--- config.mk ---
export PLATFORM = asap7
export DESIGN_NAME = tpu_sequencer
export DESIGN_NICKNAME = d
export VERILOG_FILES = /design/src/rtl/tpu_sequencer.sv
export SDC_FILE = /design/constraint.sdc
export NUM_CORES = 1
export LEC_CHECK = 0
export BUFFER_PORTS_ARGS = -buffer_cell BUFx2_ASAP7_75t_R
export CORE_MARGIN = 1
export CORE_UTILIZATION = 52
export CORNER = TC
export CTS_CLUSTER_DIAMETER = 15
export DETAILED_ROUTE_END_ITERATION = 12
export PLACE_DENSITY = 0.75
export SKIP_CTS_REPAIR_TIMING = 1
export SYNTH_ARGS = -nofsm -noshare
export SYNTH_HDL_FRONTEND = slang
export SYNTH_SLANG_ARGS = --single-unit
--- constraint.sdc ---
# times in ps, capacitances in fF
create_clock -name clk -period 410 [get_ports clk]
set_input_delay 82 -clock clk [delete_from_list [all_inputs] [get_ports clk]]
set_output_delay 82 -clock clk [all_outputs]
set_load 0.5 [all_outputs]
--- src/rtl/tpu_sequencer.sv ---
// tpu_sequencer: control FSM for the 4x4 TPU operand load, systolic run and result writeback
module tpu_sequencer #(
  parameter int N = 4,
  parameter int DW = 4,
  parameter int FEED_DIV = 4,
  parameter int RUN_STEPS = 17
) (
  input  logic          clk,
  input  logic          res,
  input  logic          start,
  input  logic          load_valid,
  input  logic [DW-1:0] load_a,
  input  logic [DW-1:0] load_b,
  output logic          load_ready,
  output logic [4:0]    ram_addr,
  output logic          ram_wr_a,
  output logic          ram_wr_b,
  output logic          wb_sel,
  output logic [3:0]    res_idx,
  output logic [1:0]    demux_sel,
  output logic          sys_en,
  output logic          sys_clr,
  output logic          busy,
  output logic          done,
  output logic [2:0]    state
);
  localparam int NN = N * N;
  localparam int DVW = $clog2(FEED_DIV + 1);
  localparam int STW = $clog2(RUN_STEPS + 1);
  typedef enum logic [2:0] {IDLE = 3'd0, LOAD = 3'd1, RUN = 3'd2, WB = 3'd3, DONE = 3'd4} state_t;
  state_t state_q, state_d;
  logic [3:0] acc_q, acc_d, wb_q, wb_d, ra_q, ra_d;
  logic [DVW-1:0] div_q, div_d;
  logic [STW-1:0] step_q, step_d;
  logic step_hit;
  logic unused_load;
  assign unused_load = ^{load_a, load_b};
  assign state = state_q;
  assign step_hit = state_q == RUN && div_q == DVW'(FEED_DIV - 1);
  always_ff @(posedge clk) begin
    if (res) begin
      state_q <= IDLE;
      acc_q <= '0;
      wb_q <= '0;
      ra_q <= '0;
      div_q <= '0;
      step_q <= '0;
    end else begin
      state_q <= state_d;
      acc_q <= acc_d;
      wb_q <= wb_d;
      ra_q <= ra_d;
      div_q <= div_d;
      step_q <= step_d;
    end
  end
  always_comb begin
    state_d = state_q;
    acc_d = acc_q;
    wb_d = wb_q;
    ra_d = ra_q;
    div_d = div_q;
    step_d = step_q;
    load_ready = state_q == LOAD;
    busy = state_q != IDLE;
    done = state_q == DONE;
    wb_sel = state_q == WB;
    ram_wr_a = (state_q == LOAD && load_valid) || state_q == WB;
    ram_wr_b = state_q == LOAD && load_valid;
    res_idx = state_q == WB ? wb_q : 4'd0;
    ram_addr = {1'b0, state_q == LOAD ? acc_q : state_q == RUN ? ra_q : state_q == WB ? wb_q : 4'd0};
    demux_sel = state_q == RUN ? ra_q[1:0] : 2'd0;
    sys_en = step_hit;
    sys_clr = state_q == RUN && div_q == '0 && step_q == '0;
    case (state_q)
      IDLE: if (start) begin
        state_d = LOAD;
        acc_d = '0;
      end
      LOAD: if (load_valid) begin
        acc_d = acc_q + 4'd1;
        if (acc_q == 4'(NN - 1)) begin
          state_d = RUN;
          div_d = '0;
          step_d = '0;
          ra_d = '0;
        end
      end
      RUN: begin
        ra_d = ra_q + 4'd1;
        div_d = step_hit ? '0 : div_q + 1'b1;
        if (step_hit) begin
          step_d = step_q + 1'b1;
          if (step_q == STW'(RUN_STEPS - 1)) begin
            state_d = WB;
            wb_d = '0;
          end
        end
      end
      WB: begin
        wb_d = wb_q + 4'd1;
        if (wb_q == 4'(NN - 1)) state_d = DONE;
      end
      default: state_d = IDLE;
    endcase
  end
endmodule

# Yosys cells after proc, flatten, opt, wreduce, memory -nomap -nowiden
# Cells that the tools add are included.
# op_classes
add_sub_neg	5
n_eq_ne	14
mux	28
reduce_logical	17
# ops
operator	n
4-bit two-way mux	9
3-bit two-way mux	9
4-bit case mux with 2 select lines	3
5-bit two-way mux	3
4-bit by 1-bit adder with 4-bit output (second input constant)	3
3-bit case mux with 4 select lines	1
5-bit case mux with 2 select lines	1
3-bit by 2-bit == test with 1-bit output (second input constant)	3
3-bit AND reduction	3
4-bit == test (second input constant)	2
3-bit zero test	2
2-bit by 1-bit inequality test with 1-bit output (second input constant)	3
2-bit inequality test (second input constant)	3
3-bit case mux with 2 select lines	1
6-bit AND reduction	1
2-bit nonzero test	3
5-bit by 1-bit adder with 5-bit output (second input constant)	1
5-bit == test (second input constant)	1
5-bit zero test	1
1-bit logical AND	4
4-bit AND reduction	1
3-bit by 1-bit adder with 3-bit output (second input constant)	1
3-bit by 1-bit == test with 1-bit output (second input constant)	1
3-bit == test (second input constant)	1
3 further kinds	3
# word_totals
elab_cells	70
ff_bits	23

# Longest topological paths before layout
# Gate-level depths: netlist of run 1.
# logic_depth
word_depth	4
ltp_mapped	8
mapped_depth_nobuf	6

# Worst setup path before layout of run 1
# Ideal clock, no wire load.
# synth_path
path_kind	register to output
start	register state_q[2] (netlist: state[2])
end	output ram_addr[2]
setup_slack_ps	138.3
required_time_ps	328.0
arrival_time_ps	189.7
stages_incl_launch_ff	7
cell_sequence	DFFHQNx1 > BUFx3 > NAND2x1 > OR2x2 > BUFx2 > OA222x2 > INVx1
# synth_between
elab_chain_cells	4
# synth_lines
element	line_no	source
start: declaration	31	state_t state_q, state_d;
start signal: assignment	49	state_q <= state_d;
3-bit by 2-bit == test with 1-bit output	71	ram_addr = {1'b0, state_q == LOAD ? acc_q : state_q == RUN ? ra_q : state_q == WB ? wb_q : 4'd0};
4-bit two-way mux (2 in series)	71	
4-bit two-way mux (*)	71	
end: declaration	15	output logic [4:0] ram_addr,
# Every way passes the cells marked *; elsewhere a longest branch is shown, timed or not.

# Worst setup path after layout of run 1
# layout_path
start	register state_q[2] (netlist: state[2])
end	output res_idx[0]
# layout_between
elab_chain_cells	2
# layout_lines
element	line_no	source
3-bit by 2-bit == test with 1-bit output	70	res_idx = state_q == WB ? wb_q : 4'd0;
4-bit two-way mux	70	
end: declaration	19	output logic [3:0] res_idx,
# No other way between the ends.

==> key figures, run 1 <==
Placed design
  • Placement Setup Slack: 86.5 ps
  • Post-Place Cells: 242
  • Port Buffers: 24
  • RD Place Congestion: 0.480
  • Final HPWL DP: 322 um
  • Placement Cell Area: 23.6 um2

Global routing
  • M4 GRT Util: 1.74%
  • Most crowded layer after global routing: M3
  • Number of global-route vias before repair: 1,548
  • GRT Overall Usage: 7.73%
  • Largest net degree at the start of global routing: 14
  • Grt ovf: 0
  • First-pass GRT wire length: 693 um
  • GR Util M3: 16.7%
  • M2 Usage GRT: 16.4%

Final layout
  • Final Cell Area: 24.0 um2
  • Final nets: 213
  • P&R area growth vs syn: 11.7%
  • Share of layout cells above drive strength 1: 33.5%
  • Final core occ: 60.6%
  • Non-filler instance count after layout: 246
  • Diode count: 0

Route
  • Drt drc: 0
  • Drt initial violations: 58
  • Via density: 6.76
  • Pre-antenna DRT Iters: 3
  • WL final: 416 um
  • Final ANT Viol Nets: 0
  • Via count: 1,662
  • Routed wire length per instance: 1.69 um

Power
  • Switch share: 25.8%
  • NetSw: 31.7 uW
  • PD cells: 5120 nW/um2
  • Comb pwr share: 12.4%
  • Leak: 22.5 nW
  • Peak supply drop: 1830 uV
  • Reg power frac: 55.8%
  • Clock power frac: 31.8%
  • Int Pwr: 91.2 uW
  • Overall power: 123 uW

Synth
  • Synthesis Warnings: 1
  • FFs w/ async S/R, synth: 0%
  • Seq/Total Area, Yosys: 31.2%
  • Mapped Nets: 196
  • Most area-consuming cells after synthesis: DFFHQNx1 (31%), INVx1 (5.5%), OA211x2 (5.4%)
  • Post-Synthesis Cells: 184
  • Syn avg cell area: 0.117 um2
  • Synth Flop Type: DFFHQNx1
  • Synth area leader: DFFHQNx1
  • Seq cells post-synth: 23
  • Share of the synthesized area in the top cell type: 31.2%
  • Synth unique cells: 34
  • Cell Area, Synth: 21.5 um2

Min path
  • Hold Path Sink: acc_q[2]
  • Hold Crit Start: res
  • Hold Crit Class: primary input to flop
  • Worst Hold Depth: 2

Clock network
  • Max Root-Sink Buffers: 2
  • Reg clk slew, reported paths: 43 ps
  • CTS tree: done
  • H-tree depth: 1
  • CTS Buf Count: 3
  • Clock root cell: BUFx2
  • Skew-Pair Late Insertion Delay: 50 ps
  • Clock Sinks: 23

Floorplanning
  • IO Pins: 34
  • Initial Utilization: 54.3%
  • Die W: 8.43 um
  • Die H: 8.43 um
  • Core Area: 39.6 um2
  • Row Count: 23
  • Full die area: 71.0 um2

Timing
  • Fin crit share: 93.9%
  • Skew final: 5.44 ps
  • Finish-stage setup viols: 0
  • Worst Max-Slew Pin Slew: 87.9 ps
  • RSZ-0062 raised after global routing: false
  • Max frequency: 2600 MHz
  • Max Slew Vio Count: 0
  • TNS Setup: 0 ps
  • Final hold viol count: 0
  • Final WS setup: 25.1 ps
  • Final hold slack: 50.0 ps
  • Max_slew headroom: 72.5%
  • Tmin final: 385 ps

Worst setup path
  • CP startpoint kind: flop
  • Worst path max stage delay: 94 ps
  • Worst Path Buf+Inv: 4
  • Worst Reg-to-Reg Cells: 5
  • WS Path Type: flop to output pin
  • Critical path data arrival time: 303 ps
  • Reg2Reg Setup Slack: 120 ps
  • CP required: 328 ps
  • Worst Setup End Kind: output pin
  • Reg2reg end: step_q[4]
  • CP cell instances: INVx3 > OR3x1 > INVx2 > NAND2x1 > INVx1 > BUFx2
  • Slowest-stage cell, CP: DFFHQNx1
  • Delay-heaviest family, CP: flip-flops
  • Crit Path Max Fanout: 9
  • Launch point of the worst reg-to-reg path: state[2]

Flow run
  • Max Cap Violations: 0

Run status
  • Status: completed
## power by group through the flow
| stage | sequential, mW | combinational, mW | clock, mW |
|---|---|---|---|
| finish | 0.0686 | 0.0152 | 0.0390 |
| global route | 0.0687 | 0.0161 | 0.0412 |
| CTS | 0.0686 | 0.0153 | 0.0392 |
| detailed placement | 0.0717 | 0.0153 | 0 |
| global placement | 0.0717 | 0.0151 | 0 |
| floorplan | 0.0707 | 0.0137 | 0 |
## worst reg2reg max path, stage by stage, from the launching register on
cell and delay [ps]:
DFFHQNx1 91, NAND2x1 36, NOR2x1 38, OAI21x1 57
OA211x2 43, AO21x2 17
## how the worst max path moves through the flow
stage,start,end,slack (ps),depth (start not counted)
5_1_grt,state[2],res_idx[0],11,6
2_1_floorplan,state[2],ram_addr[2],138,6
3_5_place_dp,state[2],res_idx[0],86,6
4_1_cts,state[2],res_idx[0],25,6
3_3_place_gp,state[2],res_idx[0],89,6
6_report,state[2],res_idx[0],25,6
## layout make-up
class | count | area [um2]
fillers | 232 | 15.6
multi-input cells | 118 | 12.3
flip-flops and latches | 23 | 6.71
repair buffers | 25 | 1.84
well taps | 46 | 1.34
inverters | 29 | 1.31
clock buffers | 4 | 0.423
tie cells | 1 | 0.0437
## cells by family after synthesis
| kind of cell | count (synthesis) | share of synthesized area (%) |
|---|---|---|
| compound gates | 41 | 22.6 |
| xor+xnor | 1 | 0.747 |
| buf+inv | 42 | 11.1 |
| flops | 23 | 31.2 |
| other cells | 1 | 0.204 |
| simple gates | 76 | 34.1 |
## registers in the layout, summed over array words and instances (netlist names)
register  count
step_q        5
wb_q          4
div_q         3
ra_q          4
acc_q         4
state         3
## cell usage after synthesis, drive strengths merged, types with 2 or more instances
cell,number
NOR2,12
OA222,4
OR3,8
OA21,4
OAI21,7
AND4,6
DFFHQN,23
AND3,13
OA211,10
AO21,8
NAND2,12
AOI21,3
OR2,6
INV,29
BUF,13
OR4,5
AO32,2
OR5,5
AND2,7
## metal layers
| metal | part of all wire, % | wire length, um | up-vias |
|---|---|---|---|
| M1 | - | - | 672 |
| M2 | 36 | 150 | 889 |
| M3 | 52 | 217 | 83 |
| M4 | 7.7 | 32 | 18 |
| M5 | 3.6 | 15 | 0 |
| M6 | 0 | 0 | 0 |
| M7 | 0 | 0 | - |
## cell usage in the layout (no fill, tap or decap), types with 7 or more instances in the layout
| cell type | count |
|---|---|
| NOR2x1 | 12 |
| OAI21x1 | 7 |
| BUFx2 | 27 |
| AO21x1 | 7 |
| DFFHQNx1 | 23 |
| AND3x1 | 13 |
| OR3x1 | 8 |
| INVx1 | 27 |
| NAND2x1 | 11 |
| OA211x2 | 10 |
No activity file was read; power rests on OpenSTA's default activity.
==> run 2: changes to the inputs <==
--- a/config.mk
+++ b/config.mk
@@ -11,7 +11,9 @@
 export CORNER = TC
 export CTS_CLUSTER_DIAMETER = 15
 export DETAILED_ROUTE_END_ITERATION = 12
+export HOLD_SLACK_MARGIN = 10.0
 export PLACE_DENSITY = 0.75
+export RECOVER_POWER = 25
 export SKIP_CTS_REPAIR_TIMING = 1
 export SYNTH_ARGS = -nofsm -noshare
 export SYNTH_HDL_FRONTEND = slang
==> key figures, run 2 (synthesis gave the netlist of run 1 again) <==
Clock network
  • CTS tree: done (unchanged)
  • Skew-Pair Late Insertion Delay: 50 ps (about the same)
  • H-tree depth: 1 (unchanged)
  • Clock root cell: BUFx2 (unchanged)
  • Max Root-Sink Buffers: 2 (unchanged)
  • CTS Buf Count: 3 (unchanged)
  • Reg clk slew, reported paths: 42 ps (was 43 ps)
  • Clock Sinks: 23 (unchanged)

Worst setup path
  • Worst path max stage delay: 91 ps (was 94 ps)
  • CP cell instances: INVx3 > OR3x1 > INVx2 > NAND2x1 > INVx1 > BUFx2 (unchanged)
  • Slowest-stage cell, CP: DFFHQNx1 (unchanged)
  • Crit path from: state[2] (unchanged)
  • Crit Path Max Fanout: 9 (unchanged)
  • CP startpoint kind: flop (unchanged)
  • Launch point of the worst reg-to-reg path: state[2] (unchanged)
  • Worst Setup End Kind: output pin (unchanged)
  • Reg2Reg Setup Slack: 107 ps (was 120 ps)
  • WS Path Type: flop to output pin (unchanged)
  • Delay-heaviest family, CP: flip-flops (unchanged)
  • Worst Path Buf+Inv: 4 (unchanged)
  • Critical path data arrival time: 300 ps (was 303 ps)
  • Reg2reg end: step_q[2] (was step_q[4])
  • Worst Reg-to-Reg Cells: 5 (unchanged)
  • CP required: 328 ps (about the same)

Final layout
  • Diode count: 0 (unchanged)
  • Share of layout cells above drive strength 1: 33.0% (was 33.5%)
  • P&R area growth vs syn: 11.5% (was 11.7%)
  • Largest register FFs: 5 (unchanged)
  • Largest Register: step_q (unchanged)
  • Most frequent cells in the layout: INVx1 (27), BUFx2 (27), DFFHQNx1 (23), AND3x1 (13) (was INVx1 (27), BUFx2 (27), DFFHQNx1 (23), AND3x1 (13), NOR2x1 (12))
  • Multi-input logic area: 12.3 um2 (about the same)
  • FF/Latch Area: 6.71 um2 (unchanged)
  • Final nets: 213 (unchanged)
  • Final Cell Area: 23.9 um2 (was 24.0 um2)
  • Layout fillers: 232 (unchanged)

Route
  • Via density: 6.80 (was 6.76)
  • Via count: 1,674 (was 1,662)
  • Routed wire length per instance: 1.68 um (was 1.69 um)
  • WL final: 413 um (was 416 um)
  • Drt initial violations: 48 (was 58)
  • Drt drc: 0 (unchanged)
  • Pre-antenna DRT Iters: 4 (was 3)
  • Final ANT Viol Nets: 0 (unchanged)

Timing
  • Finish-stage setup viols: 0 (unchanged)
  • Max Slew Vio Count: 0 (unchanged)
  • Final hold slack: 50.8 ps (was 50.0 ps)
  • Worst Max-Slew Pin Slew: 84.4 ps (was 87.9 ps)
  • Skew final: 4.85 ps (was 5.44 ps)
  • Max_slew headroom: 73.6% (was 72.5%)
  • Fin crit share: 93.2% (was 93.9%)
  • Final hold viol count: 0 (unchanged)
  • Tmin final: 382 ps (was 385 ps)
  • TNS Setup: 0 ps (unchanged)
  • RSZ-0062 raised after global routing: false (unchanged)
  • Max frequency: 2620 MHz (was 2600 MHz)

Placed design
  • Final HPWL DP: 322 um (unchanged)
  • RD Place Congestion: 0.480 (unchanged)
  • Port Buffers: 24 (unchanged)
  • Placement Cell Area: 23.6 um2 (unchanged)

Power
  • Reg power frac: 56.0% (was 55.8%)
  • Int Pwr: 91.2 uW (about the same)
  • NetSw: 31.3 uW (was 31.7 uW)
  • Leak: 22.4 nW (was 22.5 nW)
  • PD cells: 5120 nW/um2 (about the same)
  • Comb pwr share: 12.4% (about the same)
  • Clock power frac: 31.6% (was 31.8%)
  • Peak supply drop: 1810 uV (was 1830 uV)
  • Switch share: 25.6% (was 25.8%)

Floorplanning
  • Row Count: 23 (unchanged)
  • Initial Utilization: 54.3% (unchanged)
  • Full die area: 71.0 um2 (unchanged)
  • Die W: 8.43 um (unchanged)
  • IO Pins: 34 (unchanged)
  • Core Area: 39.6 um2 (unchanged)
  • Die H: 8.43 um (unchanged)

Min path
  • Hold Crit Start: res (unchanged)
  • Hold Path Sink: acc_q[2] (unchanged)
  • Worst Hold Depth: 2 (unchanged)
  • Hold Crit Class: primary input to flop (unchanged)

Global routing
  • First-pass GRT wire length: 693 um (unchanged)
  • Number of global-route vias before repair: 1,548 (unchanged)
  • Largest net degree at the start of global routing: 14 (unchanged)
  • Grt ovf: 0 (unchanged)
  • GRT Overall Usage: 7.73% (unchanged)

Run status
  • Status: completed (unchanged)

Flow run
  • Max Cap Violations: 0 (unchanged)
run 2: cell types whose count changed in the layout (fill, tap and decap cells not counted):
| cell | before | now |
|---|---|---|
| NAND2x1 | 11 | 12 |
| NAND2x2 | 1 | 0 |
run 2: how the worst max path moves through the flow:
stage | slack [ps] | depth (start not counted) | endpoint
2_1_floorplan | 138 | 6 | ram_addr[2]
3_3_place_gp | 89 | 6 | res_idx[0]
3_5_place_dp | 86 | 6 | res_idx[0]
4_1_cts | 25 | 6 | res_idx[0]
5_1_grt | 16 | 6 | res_idx[0]
6_report | 28 | 6 | res_idx[0]
run 2: worst register-to-register path, delay by kind of cell (launching register included):
| kind | cells | stage delay, ps |
|---|---|---|
| AND/OR/NAND/NOR | 3 | 147 |
| flip-flops | 1 | 88 |
| AO/OA/AOI/OAI | 2 | 72 |
run 2: final cells by class:
class | count | share of cell area [%]
clock buffers | 4 | 1.77
inverters | 29 | 5.48
flip-flops and latches | 23 | 28.0
tie cells | 1 | 0.183
well taps | 46 | 5.60
repair buffers | 25 | 7.67
multi-input cells | 118 | 51.3
run 2: layer usage:
metal / wire (um) / part of all wire, % / GRT usage [%] / vias to the layer above
M5: 15 / 3.6 / 2.65 / 0
M1: - / - / - / 671
M6: 0 / 0 / 0 / 0
M7: 0 / 0 / 0 / -
M2: 151 / 37 / 16.4 / 892
M4: 32 / 7.7 / 1.74 / 18
M3: 214 / 52 / 16.7 / 93
run 2: metrics by stage:
stage / total power, mW / utilization (%) / std cells / setup slack [ps]
2_1_floorplan: 0.0843 / - / 184 / 138
3_3_place_gp: 0.0868 / 59.6 / 242 / 89.3
3_5_place_dp: 0.0870 / 59.6 / 242 / 86.5
4_1_cts: 0.123 / 60.6 / 246 / 24.9
5_1_grt: 0.126 / 60.5 / 246 / 16.0
6_report: 0.123 / 60.5 / 246 / 27.9
run 2: power by group through the flow:
| stage | combinational [mW] | sequential, mW | clock, mW |
|---|---|---|---|
| floorplan | 0.0137 | 0.0707 | 0 |
| finish | 0.0152 | 0.0686 | 0.0387 |
| global route | 0.0161 | 0.0687 | 0.0412 |
| global placement | 0.0151 | 0.0717 | 0 |
| CTS | 0.0153 | 0.0686 | 0.0392 |
| detailed placement | 0.0153 | 0.0717 | 0 |
==> run 3: changes to the inputs <==
--- a/config.mk
+++ b/config.mk
@@ -11,6 +11,7 @@
 export CORNER = TC
 export CTS_CLUSTER_DIAMETER = 15
 export DETAILED_ROUTE_END_ITERATION = 12
+export GPL_TIMING_DRIVEN = 0
 export HOLD_SLACK_MARGIN = 10.0
 export PLACE_DENSITY = 0.75
 export RECOVER_POWER = 25
==> key figures, run 3 (synthesis gave the netlist of run 1 again) <==
Worst setup path
  • Launch point of the worst reg-to-reg path: state[2] (unchanged)
  • Reg2reg end: step_q[0] (was step_q[2])
  • Reg2Reg Setup Slack: 126 ps (was 107 ps)
  • CP required: 328 ps (about the same)
  • Worst Reg-to-Reg Cells: 6 (was 5)
  • Worst Setup End Kind: output pin (unchanged)
  • Crit Path Max Fanout: 9 (unchanged)
  • CP startpoint kind: flop (unchanged)
  • Critical path data arrival time: 286 ps (was 300 ps)
  • WS Path Type: flop to output pin (unchanged)
  • Crit path from: state[2] (unchanged)

Power
  • Leak: 24.0 nW (was 22.4 nW)
  • Comb pwr share: 13.8% (was 12.4%)
  • Switch share: 26.0% (was 25.6%)
  • Reg power frac: 54.4% (was 56.0%)
  • Clock power frac: 31.8% (was 31.6%)
  • PD cells: 5040 nW/um2 (was 5120 nW/um2)
  • Int Pwr: 92.1 uW (was 91.2 uW)
  • Peak supply drop: 1710 uV (was 1810 uV)
  • NetSw: 32.3 uW (was 31.3 uW)

Route
  • Pre-antenna DRT Iters: 2 (was 4)
  • Drt drc: 0 (unchanged)
  • Drt initial violations: 32 (was 48)
  • Via density: 6.55 (was 6.80)
  • Routed wire length per instance: 1.63 um (was 1.68 um)
  • WL final: 418 um (was 413 um)
  • Via count: 1,684 (was 1,674)
  • Final ANT Viol Nets: 0 (unchanged)

Clock network
  • Clock Sinks: 23 (unchanged)
  • CTS tree: done (unchanged)
  • Clock root cell: BUFx2 (unchanged)
  • Skew-Pair Late Insertion Delay: 50 ps (about the same)
  • Max Root-Sink Buffers: 2 (unchanged)
  • CTS Buf Count: 3 (unchanged)
  • Reg clk slew, reported paths: 43 ps (was 42 ps)
  • H-tree depth: 1 (unchanged)

Timing
  • Final hold viol count: 0 (unchanged)
  • Final WS setup: 41.7 ps (was 27.9 ps)
  • Final hold slack: 51.1 ps (was 50.8 ps)
  • Finish-stage setup viols: 0 (unchanged)
  • Max frequency: 2710 MHz (was 2620 MHz)
  • Tmin final: 368 ps (was 382 ps)
  • Fin crit share: 89.8% (was 93.2%)
  • RSZ-0062 raised after global routing: false (unchanged)
  • Max_slew headroom: 75.9% (was 73.6%)
  • TNS Setup: 0 ps (unchanged)
  • Skew final: 4.63 ps (was 4.85 ps)
  • Max Slew Vio Count: 0 (unchanged)
  • Worst Max-Slew Pin Slew: 77.1 ps (was 84.4 ps)

Floorplanning
  • Row Count: 23 (unchanged)
  • Initial Utilization: 54.3% (unchanged)
  • IO Pins: 34 (unchanged)
  • Die W: 8.43 um (unchanged)
  • Die H: 8.43 um (unchanged)
  • Full die area: 71.0 um2 (unchanged)
  • Core Area: 39.6 um2 (unchanged)

Final layout
  • Largest Register: step_q (unchanged)
  • Most frequent cells in the layout: BUFx2 (36), INVx1 (27), DFFHQNx1 (23), AND3x1 (13) (was INVx1 (27), BUFx2 (27), DFFHQNx1 (23), AND3x1 (13))
  • Final Cell Area: 24.7 um2 (was 23.9 um2)
  • Largest register FFs: 5 (unchanged)
  • Most common cell after layout, fill and taps aside: BUFx2
  • P&R area growth vs syn: 15.0% (was 11.5%)
  • Final nets: 224 (was 213)
  • Share of layout cells above drive strength 1: 36.0% (was 33.0%)
  • Diode count: 0 (unchanged)
  • Non-filler instance count after layout: 257 (was 246)

Global routing
  • Grt ovf: 0 (unchanged)
  • Number of global-route vias before repair: 1,632 (was 1,548)
  • First-pass GRT wire length: 715 um (was 693 um)
  • GRT Overall Usage: 7.82% (was 7.73%)
  • Largest net degree at the start of global routing: 14 (unchanged)

Min path
  • Hold Crit Class: primary input to flop (unchanged)
  • Hold Crit Start: res (unchanged)
  • Hold Path Sink: acc_q[2] (unchanged)
  • Worst Hold Depth: 2 (unchanged)

Run status
  • Status: completed (unchanged)

Flow run
  • Max Cap Violations: 0 (unchanged)

Placed design
  • Placement Cell Area: 24.5 um2 (was 23.6 um2)
  • Placement Setup Slack: 111 ps (was 86.5 ps)
  • Post-Place Cells: 253 (was 242)
  • RD Place Congestion: 0.482 (was 0.480)
  • Port Buffers: 23 (was 24)
  • Final HPWL DP: 324 um (was 322 um)
[run 3: cell types whose count changed in the layout (fill, tap and decap cells not counted)]
cell,previous run,this run
BUFx2,27,36
BUFx3,1,2
BUFx6f,0,1
NOR3x1,0,1
NOR3x2,1,0
[run 3: layer usage]
layer	part of all wire, %	routed length (um)	global-route usage, %	vias to the layer above
M1	-	-	-	694
M4	6.9	29	1.98	18
M3	51	213	16.6	68
M7	0	0	0	-
M2	38	158	16.7	904
M6	0	0	0	0
M5	4.1	17	2.65	0
[run 3: worst max path at each step]
stage                              to  depth (start not counted)
after floorplan           ram_addr[2]                          6
after global placement    ram_addr[2]                          7
after detailed placement  ram_addr[2]                          7
after CTS                 ram_addr[2]                          7
after global routing      ram_addr[2]                          7
final                     ram_addr[2]                          7
[run 3: power groups by stage]
stage               combinational, mW  sequential [mW]  clock [mW]
finish                         0.0171           0.0677      0.0396
global route                   0.0182           0.0677      0.0415
floorplan                      0.0137           0.0707           0
CTS                            0.0176           0.0677      0.0398
global placement               0.0174           0.0708           0
detailed placement             0.0175           0.0708           0
[run 3: worst max-delay path: stages, from the launching register on]
cell and delay [ps]:
DFFHQNx1 56, BUFx2 34, NAND2x1 24, OR2x2 23, BUFx2 31, OA222x2 41
INVx1 8, BUFx2 18
[run 3: stage by stage]
stage / power [mW] / util [%]
after floorplan: 0.0843 / -
after global placement: 0.0881 / 61.9
after detailed placement: 0.0883 / 61.9
after CTS: 0.125 / 63.0
after global routing: 0.127 / 62.4
final: 0.124 / 62.4
[run 3: area by class of cell]
class                      count  area [um2]
buffer                        13        1.05
tap                           46        1.34
clock buffer                   4       0.423
timing repair buffer          23        1.68
tie                            1      0.0437
fill                         236        14.9
multi-input combinational    118        12.1
sequential                    23        6.71
inverter                      29        1.31
